## src/rtl/muldiv_sequencer.sv

```systemverilog
// Multi-cycle multiply/divide sequencer owning the HI/LO register pair.
// MULT runs an unsigned shift-add over n cycles, DIV a restoring divide over n cycles;
// MTHI/MTLO/MFHI/MFLO are serviced in IDLE without leaving it.
module muldiv_sequencer #(
    parameter int unsigned n = 4
) (
    input  logic           clk,
    input  logic           rst_n,
    input  logic           req_valid,
    output logic           req_ready,
    input  logic [3:0]     req_f,
    input  logic [n-1:0]   req_a,
    input  logic [n-1:0]   req_b,
    output logic           rd_valid,
    output logic [n-1:0]   rd_data,
    output logic           done,
    output logic           div_by_zero,
    output logic           busy,
    output logic [2*n-1:0] out_2n
);

    localparam int unsigned CntW = $clog2(n + 1);

    typedef enum logic [1:0] {StIdle, StBusy, StDone} state_e;

    state_e           r_state, w_state_nxt;
    logic [n-1:0]     r_hi, w_hi_nxt;
    logic [n-1:0]     r_lo, w_lo_nxt;
    logic [n-1:0]     r_rd_data, w_rd_data_nxt;
    logic             r_rd_valid, w_rd_valid_nxt;
    logic             r_dbz, w_dbz_nxt;
    logic             r_is_div, w_is_div_nxt;
    logic [CntW-1:0]  r_cnt, w_cnt_nxt;
    // Working accumulator: MULT keeps {partial high, remaining multiplier},
    // DIV keeps {remainder, dividend/quotient}. Either way it ends as {hi, lo}.
    logic [2*n-1:0]   r_acc, w_acc_nxt;
    // Multiplicand for MULT, divisor for DIV.
    logic [n-1:0]     r_opnd, w_opnd_nxt;

    logic [n:0]       w_mul_sum;
    logic [n:0]       w_div_shift;
    logic [n:0]       w_div_diff;
    logic             w_div_ge;
    logic [2*n-1:0]   w_mul_step;
    logic [2*n-1:0]   w_div_step;

    logic             w_unused;
    assign w_unused = req_f[2];

    // One shift-add or restoring-divide iteration on the working accumulator.
    always_comb begin
        w_mul_sum   = {1'b0, r_acc[2*n-1:n]} + (r_acc[0] ? {1'b0, r_opnd} : '0);
        w_mul_step  = {w_mul_sum, r_acc[n-1:1]};
        w_div_shift = r_acc[2*n-1:n-1];
        w_div_diff  = w_div_shift - {1'b0, r_opnd};
        w_div_ge    = (w_div_shift >= {1'b0, r_opnd});
        w_div_step  = {(w_div_ge ? w_div_diff[n-1:0] : w_div_shift[n-1:0]),
                       r_acc[n-2:0], w_div_ge};
    end

    // Next-state: command decode in IDLE, iteration in BUSY, single DONE cycle.
    always_comb begin
        w_state_nxt    = r_state;
        w_hi_nxt       = r_hi;
        w_lo_nxt       = r_lo;
        w_rd_data_nxt  = r_rd_data;
        w_rd_valid_nxt = 1'b0;
        w_dbz_nxt      = r_dbz;
        w_is_div_nxt   = r_is_div;
        w_cnt_nxt      = r_cnt;
        w_acc_nxt      = r_acc;
        w_opnd_nxt     = r_opnd;
        case (r_state)
            StIdle: begin
                if (req_valid) begin
                    if (req_f[3]) begin
                        w_is_div_nxt = ~req_f[1];
                        w_dbz_nxt    = 1'b0;
                        if (!req_f[1] && (req_b == '0)) begin
                            w_hi_nxt    = req_a;
                            w_lo_nxt    = '1;
                            w_dbz_nxt   = 1'b1;
                            w_state_nxt = StDone;
                        end else begin
                            w_acc_nxt   = req_f[1] ? {{n{1'b0}}, req_b} : {{n{1'b0}}, req_a};
                            w_opnd_nxt  = req_f[1] ? req_a : req_b;
                            w_cnt_nxt   = CntW'(n);
                            w_state_nxt = StBusy;
                        end
                    end else if (req_f[0]) begin
                        if (req_f[1]) begin
                            w_lo_nxt = req_a;
                        end else begin
                            w_hi_nxt = req_a;
                        end
                    end else begin
                        w_rd_data_nxt  = req_f[1] ? r_hi : r_lo;
                        w_rd_valid_nxt = 1'b1;
                    end
                end
            end
            StBusy: begin
                if (r_cnt != '0) begin
                    w_acc_nxt = r_is_div ? w_div_step : w_mul_step;
                    w_cnt_nxt = r_cnt - CntW'(1);
                end else begin
                    w_hi_nxt    = r_acc[2*n-1:n];
                    w_lo_nxt    = r_acc[n-1:0];
                    w_state_nxt = StDone;
                end
            end
            StDone: begin
                w_state_nxt = StIdle;
            end
            default: begin
                w_state_nxt = StIdle;
            end
        endcase
    end

    // State and datapath registers; reset aborts any operation in flight.
    always_ff @(posedge clk or negedge rst_n) begin
        if (!rst_n) begin
            r_state    <= StIdle;
            r_hi       <= '0;
            r_lo       <= '0;
            r_rd_data  <= '0;
            r_rd_valid <= 1'b0;
            r_dbz      <= 1'b0;
            r_is_div   <= 1'b0;
            r_cnt      <= '0;
            r_acc      <= '0;
            r_opnd     <= '0;
        end else begin
            r_state    <= w_state_nxt;
            r_hi       <= w_hi_nxt;
            r_lo       <= w_lo_nxt;
            r_rd_data  <= w_rd_data_nxt;
            r_rd_valid <= w_rd_valid_nxt;
            r_dbz      <= w_dbz_nxt;
            r_is_div   <= w_is_div_nxt;
            r_cnt      <= w_cnt_nxt;
            r_acc      <= w_acc_nxt;
            r_opnd     <= w_opnd_nxt;
        end
    end

    assign req_ready   = (r_state == StIdle);
    assign busy        = (r_state == StBusy);
    assign done        = (r_state == StDone);
    assign rd_valid    = r_rd_valid;
    assign rd_data     = r_rd_data;
    assign div_by_zero = r_dbz;
    assign out_2n      = {r_hi, r_lo};

endmodule

```

## config.mk

```make
export PLATFORM = asap7
export DESIGN_NAME = muldiv_sequencer
export DESIGN_NICKNAME = d
export VERILOG_FILES = /design/src/rtl/muldiv_sequencer.sv
export SDC_FILE = /design/constraint.sdc
export NUM_CORES = 1
export LEC_CHECK = 0
export BUFFER_PORTS_ARGS = -buffer_cell BUFx4_ASAP7_75t_R
export CORE_ASPECT_RATIO = 0.9
export CORE_MARGIN = 1.2
export CORE_UTILIZATION = 30
export CORNER = TC
export CTS_CLUSTER_SIZE = 8
export DETAILED_ROUTE_END_ITERATION = 8
export GPL_TIMING_DRIVEN = 0
export PLACE_DENSITY = 0.57
export SLEW_MARGIN = 40
export SYNTH_ARGS = -nofsm -noshare
export SYNTH_HDL_FRONTEND = slang
export SYNTH_SLANG_ARGS = --single-unit
```

## constraint.sdc

```tcl
# times in ps, capacitances in fF
create_clock -name clk -period 447 [get_ports clk]
set_input_delay 89.4 -clock clk [delete_from_list [all_inputs] [get_ports clk]]
set_output_delay 89.4 -clock clk [all_outputs]
set_load 2 [all_outputs]
```

Word-level counts from Yosys, hierarchy flattened --
Cells that the tools add are included.
Word-level totals: register bits 32, logic and storage cells 82, bits of input ports 15
Cells by class: mux-type cells 40, magnitude comparators 1, reduce and logical (&&, ||, !) cells 13, add/subtract/negate cells 3, equal/unequal tests 11, bitwise gates (word level) 4
Operators with widths (count):
- 4-bit two-way mux | 17
- 8-bit two-way mux | 5
- 4-bit one-hot mux with 2 select lines | 2
- 8-bit one-hot mux with 2 select lines | 1
- 3-bit two-way mux | 4
- 6-bit AND reduction | 2
- 2-bit two-way mux | 4
- 4-bit AND reduction | 2
- 2-bit inequality test (second input constant) | 3
- 3-bit by 1-bit inequality test with 1-bit output (second input constant) | 2
- 3-bit by 2-bit inequality test with 1-bit output (second input constant) | 2
- 3-bit one-hot mux with 2 select lines | 1
- 3-bit AND reduction | 2
- 4-bit by 4-bit adder with 5-bit output | 1
- 5-bit by 4-bit greater-or-equal comparator with 1-bit output | 1
- 1-bit two-way mux | 5
- 5-bit AND reduction | 1
- 4-bit zero test | 1
- 2-bit by 1-bit inequality test with 1-bit output (second input constant) | 2
- 1-bit NOT | 4
- 2-bit one-hot mux with 2 select lines | 1
- 4-bit subtractor | 1
- 3-bit nonzero test | 1
- 3-bit by 1-bit subtractor with 3-bit output (second input constant) | 1
- other kinds (6) | 6

Logic depth before layout (Yosys ltp) --
Gate-level depths: netlist (run 1).
word-level depth 6, depth in mapped cells 10, gate-level depth less buffers 9

Worst setup path after synthesis (run 1) --
OpenSTA, ideal clock, no wires.
path kind register to register, start register r_acc[0], end register r_acc[7], required time 426.6 ps, slack 109.5 ps, stages on the path, launching flop included 11, period minus slack after synthesis 337.5 ps, buffers on the path 1, arrival 317.1 ps, cells stage by stage DFFASRHQNx1 OR3x1 BUFx2 MAJx2 OA22x2 OA22x2 FAx1 OA21x2 AND2x2 AO21x1 AO22x1
On the way: word-level cells in the longest chain between the ends 5
Ends and longest elaborated chain:
- start, declared | RTL line 36 | logic [2*n-1:0] r_acc, w_acc_nxt;
- start signal, assigned | RTL line 143 | r_acc <= w_acc_nxt;
- 4-bit two-way mux | RTL line 52 | w_mul_sum = {1'b0, r_acc[2*n-1:n]} + (r_acc[0] ? {1'b0, r_opnd} : '0);
- 4-bit by 4-bit adder with 5-bit output | RTL line 52
- 8-bit two-way mux | RTL line 104 | w_acc_nxt = r_is_div ? w_div_step : w_mul_step;
- 8-bit two-way mux | RTL line 103 | if (r_cnt != '0) begin
- 8-bit one-hot mux with 2 select lines | RTL line 73 | case (r_state)
Every way passes these cells. The select of a mux whose other input is x is not followed. A chain may end at the register's enable or synchronous reset.

Worst setup path in the final report (run 1) --
Same ends and word-level chain as after synthesis.

==> results.cfg, run 1 <==
[critical_path]
r2r-end = r_acc[7]
crit_path_frequent_cell = OA22x2
r2r-start = r_acc[0]
critPathCapture = r_acc[7]
cp.arrival_ps = 391
start_kind = flip-flop
crit_chain = OR3x1 > BUFx2 > MAJx2 > OA22x2 > OA22x2 > FAx1 > OA21x2 > AND2x2 > AO21x1 > AO22x1
ff2ff_setup_slack_ps = 94
rr_worst_depth = 10
slowest_stage = DFFASRHQNx1
slowest_delay_ps = 84
required_ps = 485
worstSetupStartpoint = r_acc[0]
end_kind = flip-flop
critPathKind = flip-flop to flip-flop
critPathMaxFanout = 7

[sta]
max_slew.worst_pin.slew_ps = 88.4
setup_ws_ps = 93.7
drv_slew = 0
finalCritPeriodShare = 0.790
rsz0062_at_grt = no
fin_worst_skew_ps = 3.99
setup_viol = 0
clock.fmax_mhz = 2830
whs_ps = 45.0
finalCriticalPeriod_ps = 353
hold_viol = 0
fin_setup_tns_ps = 0
maxSlewHeadroom = 0.724

[clock_network]
clockRootBuffer = BUFx4
cts_sinks = 32
cts_setup_buffers = 0
clk_pin_slew_worst_paths_ps = 20
insertion_delay_ps = 55
cts_buffers = 5
cts.path.max_buffers = 2
cts_tree = done
cts_max_level = 2
cts_resized = 0
cts_hold_buf = 0

[placement]
hpwl_um = 512
dp_slack_ps = 96.1
place_congestion = 0.504
portBuffers = 29

[power]
vdd_ir_drop_max_uv = 4430
netSwitchingPower_uw = 239
p_sw_frac = 0.401
power_density_mw_per_mm2 = 15400
internal-power_uw = 358
clkPwrFrac = 0.101
static-leakage-power_nw = 26.9
p_comb_frac = 0.597
p_seq_frac = 0.301
p_total_uw = 597

[yosys]
synth-seq-cells = 32
syn-cell-area_um2 = 31.6
synth.yosys.seq_area_share = 0.384
syn_area_per_cell_um2 = 0.130
synth-async-reset-ratio = 1.00
yosys.area.top_type = DFFASRHQNx1
ys_types = 33
ys_top_cells_by_area = DFFASRHQNx1 38%, AO21x1 6.4%, NAND2x1 5.8%
yosys_warnings = 1
ys.flop_type = DFFASRHQNx1
syn_inst = 243
yosysTopAreaCellShare = 0.384

[finish]
drive_above_1_share = 0.357
area_delta_synth_final_pct = 22.7
n_fill_cell = 530
diodes = 0
fin_util = 0.382
final_nets = 328

[route]
first_pass_iters = 4
vias = 2354
remaining_drc_errors = 0
drt-initial-drc-count = 23
ant_nets = 0
detail_route.wl_per_cell_um = 1.71
via_per_inst = 6.18
finalWirelength_um = 652

[floorplanning]
die_x_um = 13.2
num_rows = 35
dieArea_um2 = 161
start_util = 0.311
boundaryPins = 32
die_y_um = 12.1
core-area_um2 = 102

[global_routing]
grt.overflow.total = 0
grt_pass1_wl_mm = 1.07
grt_max_degree = 33
grt_pass1_vias = 2123
grt_use_total = 0.0507

[worst_hold_path]
hp-class = input pin to asynchronous set/reset pin

[job]
maxCapViolations = 0

[outcome]
status = complete, no violations
-- stage by stage --
step	std cells	area, um2
floorplan	274	33.0
global placement	373	38.0
detailed placement	373	38.0
CTS	381	38.8
global route	381	38.8
finish	381	38.8
-- cells in the final DEF (no fill, tap or decap), types with 2 or more instances in the layout --
cell,count
OR3x1,9
BUFx2,13
AO21x1,23
TIEHIx1,32
NOR2x1,10
OR2x2,4
INVx1,35
NAND2x1,21
AO22x1,2
XNOR2x2,5
FAx1,3
OA22x2,4
AOI21x1,10
AND3x1,6
AND2x2,15
DFFASRHQNx1,32
OA21x2,16
OAI21x1,5
AND4x1,2
AO32x1,6
OA211x2,11
BUFx4,34
-- power by group through the flow --
stage,sequential [mW],clock (mW),combinational [mW]
3_3_place_gp,0.183,0,0.356
6_report,0.180,0.0603,0.356
5_1_grt,0.184,0.0641,0.377
4_1_cts,0.181,0.0614,0.359
3_5_place_dp,0.183,0,0.357
2_1_floorplan,0.176,0,0.290
-- kinds of logic after synthesis --
logic type | count (synthesis) | synth area share
other | 1 | 0.00138
adders and majority gates | 4 | 0.0235
AOI/OAI and AO/OA | 81 | 0.280
buffers and inverters | 49 | 0.0834
and+or+nand+nor | 71 | 0.203
DFF | 32 | 0.384
xor gates and xnor gates | 5 | 0.0254
-- registers in the layout, indices dropped and copies added, names as in the netlist --
signal	cells
r_state	2
r_acc	8
r_cnt	3
rd_valid	1
rd_data	4
r_opnd	4
r_is_div	1
div_by_zero	1
r_hi	4
r_lo	4
-- worst min path at each step --
stage | endpoint | cells after the start | from | slack, ps
global route | rd_data[0] | 1 | rst_n | 47
detailed placement | r_hi[0] | 1 | r_hi[0] | 63
floorplan | r_hi[0] | 1 | r_hi[0] | 59
CTS | r_hi[2] | 1 | rst_n | 48
finish | r_hi[2] | 1 | rst_n | 45
global placement | r_hi[0] | 1 | r_hi[0] | 63
-- layer usage --
layer / vias up / track usage / wire (um)
M3: 124 / 0.0918 / 293
M7: - / 0 / 0
M1: 917 / - / -
M2: 1302 / 0.126 / 286
M6: 0 / 0 / 0
M5: 0 / 0.0114 / 11
M4: 11 / 0.0190 / 60
-- cell usage after synthesis (4+ instances only) --
| cell | instances |
|---|---|
| AO21x1 | 23 |
| AOI21x1 | 10 |
| OA21x2 | 16 |
| AND2x2 | 15 |
| AND3x1 | 6 |
| BUFx2 | 11 |
| NOR2x1 | 10 |
| OAI21x1 | 5 |
| DFFASRHQNx1 | 32 |
| OR3x1 | 9 |
| XNOR2x2 | 5 |
| OA22x2 | 4 |
| NAND2x1 | 21 |
| INVx1 | 35 |
| OA211x2 | 11 |
| OR2x2 | 4 |
| AO32x1 | 6 |
-- layout make-up --
class | instances | area, um2 | share of cell area
buffer | 12 | 0.948 | 0.0244
clock buffer | 8 | 0.831 | 0.0214
inverter | 37 | 1.69 | 0.0436
multi-input combinational | 161 | 16.8 | 0.433
sequential | 32 | 12.1 | 0.313
tap | 70 | 2.04 | 0.0526
tie | 32 | 1.40 | 0.0361
timing repair buffer | 29 | 2.96 | 0.0763
-- critical path: cells and delay by family (launching register included) --
family	cells	cell delay, ps
AND/OR/NAND/NOR	2	57
buffers and inverters	1	26
adder cells (fa/ha/maj)	2	50
AO/OA/AOI/OAI	5	119
flip-flops	1	84
Note: power is estimated with default switching activity, not from simulation.
==> inputs of run 2 (changes only) <==
- ABC_AREA: unset -> 1
- PLACE_DENSITY: 0.57 -> 0.58
- clock period: 447 -> 310 ps (I/O delays scaled with it)
==> run 2 against run 1 <==
  * Clock skew fell by 0.56 ps
  * Power increased by 70%
  * Synthesized cell count grew 7.0%
  * Flip-flop and latch count unchanged
  * Clock power rose by 84%
  * Worst hold slack lost 28 ps
  * Register-to-register slack worse by 84 ps
  * Sequential share of layout area down 1.9 points
  * Global-route usage up 0.42 points
==> results.cfg, run 2 <==
[yosys]
ys_types = 29
syn_inst = 260
syn_area_per_cell_um2 = 0.129
ys.flop_type = DFFASRHQNx1
yosys.area.top_type = DFFASRHQNx1
syn-cell-area_um2 = 33.6
synth-async-reset-ratio = 1.00
yosysMostFrequentCell = INVx1
yosys_warnings = 1
synth.yosys.seq_area_share = 0.361
yosys-top-cells-count = 38 x INVx1, 36 x AO21x1, 36 x NOR2x1
yosysTopAreaCellShare = 0.361
ys_top_cells_by_area = DFFASRHQNx1 36%, OAI21x1 11%, AO21x1 9.4%
synth-seq-cells = 32

[clock_network]
cts_max_level = 2
clockRootBuffer = BUFx4
insertion_delay_ps = 56
clk_pin_slew_worst_paths_ps = 22
cts_buffers = 5
cts.path.max_buffers = 2
cts_sinks = 32
cts_tree = done

[floorplanning]
start_util = 0.312
boundaryPins = 32
num_rows = 36
core-area_um2 = 108
die_x_um = 13.6
dieArea_um2 = 169
die_y_um = 12.4

[placement]
place_congestion = 0.555
hpwl_um = 554
portBuffers = 28
dp_slack_ps = -13.4

[route]
vias = 2454
ant_nets = 0
remaining_drc_errors = 0
wl_m2_um = 303
finalWirelength_um = 718
wl_m3_um = 328
first_pass_iters = 4
drt-initial-drc-count = 33
detail_route.wl_per_cell_um = 1.79
wl_m4_um = 65
via_per_inst = 6.10

[worst_hold_path]
hp-class = input pin to asynchronous set/reset pin

[sta]
drv_slew = 0
clock.fmax_mhz = 3330
whs_ps = 17.0
setup_viol = 0
setup_ws_ps = 10.1
finalCritPeriodShare = 0.967
hold_viol = 0
finalCriticalPeriod_ps = 300
max_slew.worst_pin.slew_ps = 98.2
rsz0062_at_grt = no
fin_worst_skew_ps = 3.43
maxSlewHeadroom = 0.693

[outcome]
status = complete, no violations

[global_routing]
grt_max_degree = 33
grt.overflow.total = 0
grt_pass1_wl_mm = 1.16
grt_use_total = 0.0548
grt_pass1_vias = 2283

[power]
static-leakage-power_nw = 28.2
p_total_mw = 1.01
vdd_ir_drop_max_uv = 6740
power_density_mw_per_mm2 = 24600

[finish]
drive_above_1_share = 0.264
final_nets = 347
diodes = 0
largest_reg_flops = 8
top_register = r_acc
area_delta_synth_final_pct = 22.9
most-common-layout-cells = 36 x INVx1, 36 x NOR2x1, 36 x AO21x1

[critical_path]
cp.arrival_ps = 338
start_kind = flip-flop
critPathMaxFanout = 10
end_kind = flip-flop
critPathKind = flip-flop to flip-flop
required_ps = 349

[job]
maxCapViolations = 0
## run 2: cell count changes in the layout (fill, tap and decap cells not counted), sizes merged, moves of 7 or more
| cell | before | now |
|---|---|---|
| AO21 | 23 | 36 |
| OA21 | 16 | 7 |
| NOR2 | 10 | 37 |
| OA211 | 11 | 4 |
| OAI21 | 5 | 33 |
| AND2 | 16 | 9 |
## run 2: repair_timing
action                     in CTS  in global routing
setup endpoints to repair       9                 10
resized for setup               1                  1
hold buffers                    0                  0
setup buffers                   2                  1
hold endpoints to repair        0                  0
## run 2: per-stage QoR
stage	TNS (ps)	utilization	area (um2)	std cells
5_1_grt	0	0.384	41.3	402
6_report	0	0.384	41.3	402
2_1_floorplan	0	-	34.9	291
3_3_place_gp	-88.1	0.371	39.9	391
3_5_place_dp	-91.3	0.371	39.9	391
4_1_cts	0	0.383	41.2	401
## run 2: layout make-up
class                   instances  area, um2
plain buffers                   9      0.948
clock buffers                   8       1.09
fillers                       573       66.3
inverters                      42       2.04
multi-input cells             176       18.4
flip-flops and latches         32       12.1
well taps                      72       2.10
tie cells                      32       1.40
repair buffers                 31       3.12
## run 2: critical path: stages (launching register included)
cell         delay [ps]
DFFASRHQNx1          70
BUFx3                28
NAND2x2              15
NOR2x2               18
NAND2x2              18
INVx3                11
NOR2x1               12
AOI21x1              23
BUFx12f              25
INVx8                11
OR3x1                30
OAI21x1              13
## run 2: where the power goes
| part | switching (mW) | leakage [nW] | total (mW) | internal, mW |
|---|---|---|---|---|
| sequential | 0.0463 | 5.34 | 0.246 | 0.200 |
| combinational | 0.372 | 21.4 | 0.656 | 0.285 |
| clock | 0.0446 | 1.45 | 0.111 | 0.0667 |
| total | 0.463 | 28.2 | 1.01 | 0.551 |
## run 2: worst paths after layout
path | from | end | slack (ps) | cells after the start
max | r_state[1] | r_acc[0] | 10 | 11
min | rst_n | rd_valid | 17 | 1
max reg2reg | r_state[1] | r_acc[0] | 10 | 11
min reg2reg | r_hi[1] | r_hi[1] | 68 | 3
max in group asynchronous | rst_n | r_acc[4] | 268 | 1
min in group clk | req_f[3] | r_lo[0] | 32 | 3
## run 2: kinds of logic after synthesis
logic type,after synthesis,synth area share
flip-flops,32,0.361
buffers and inverters,51,0.0881
other,1,0.00130
XOR/XNOR,5,0.0243
AO/OA/AOI/OAI,93,0.291
adder cells (fa/ha/maj),3,0.0182
AND/OR/NAND/NOR,75,0.215
## run 2: routing by layer
metal	global-route usage	share of wire	up-vias
M6	0	0	0
M5	0.0156	0.028	0
M3	0.0991	0.46	127
M2	0.136	0.42	1376
M7	0	0	-
M1	-	-	929
M4	0.0188	0.091	22
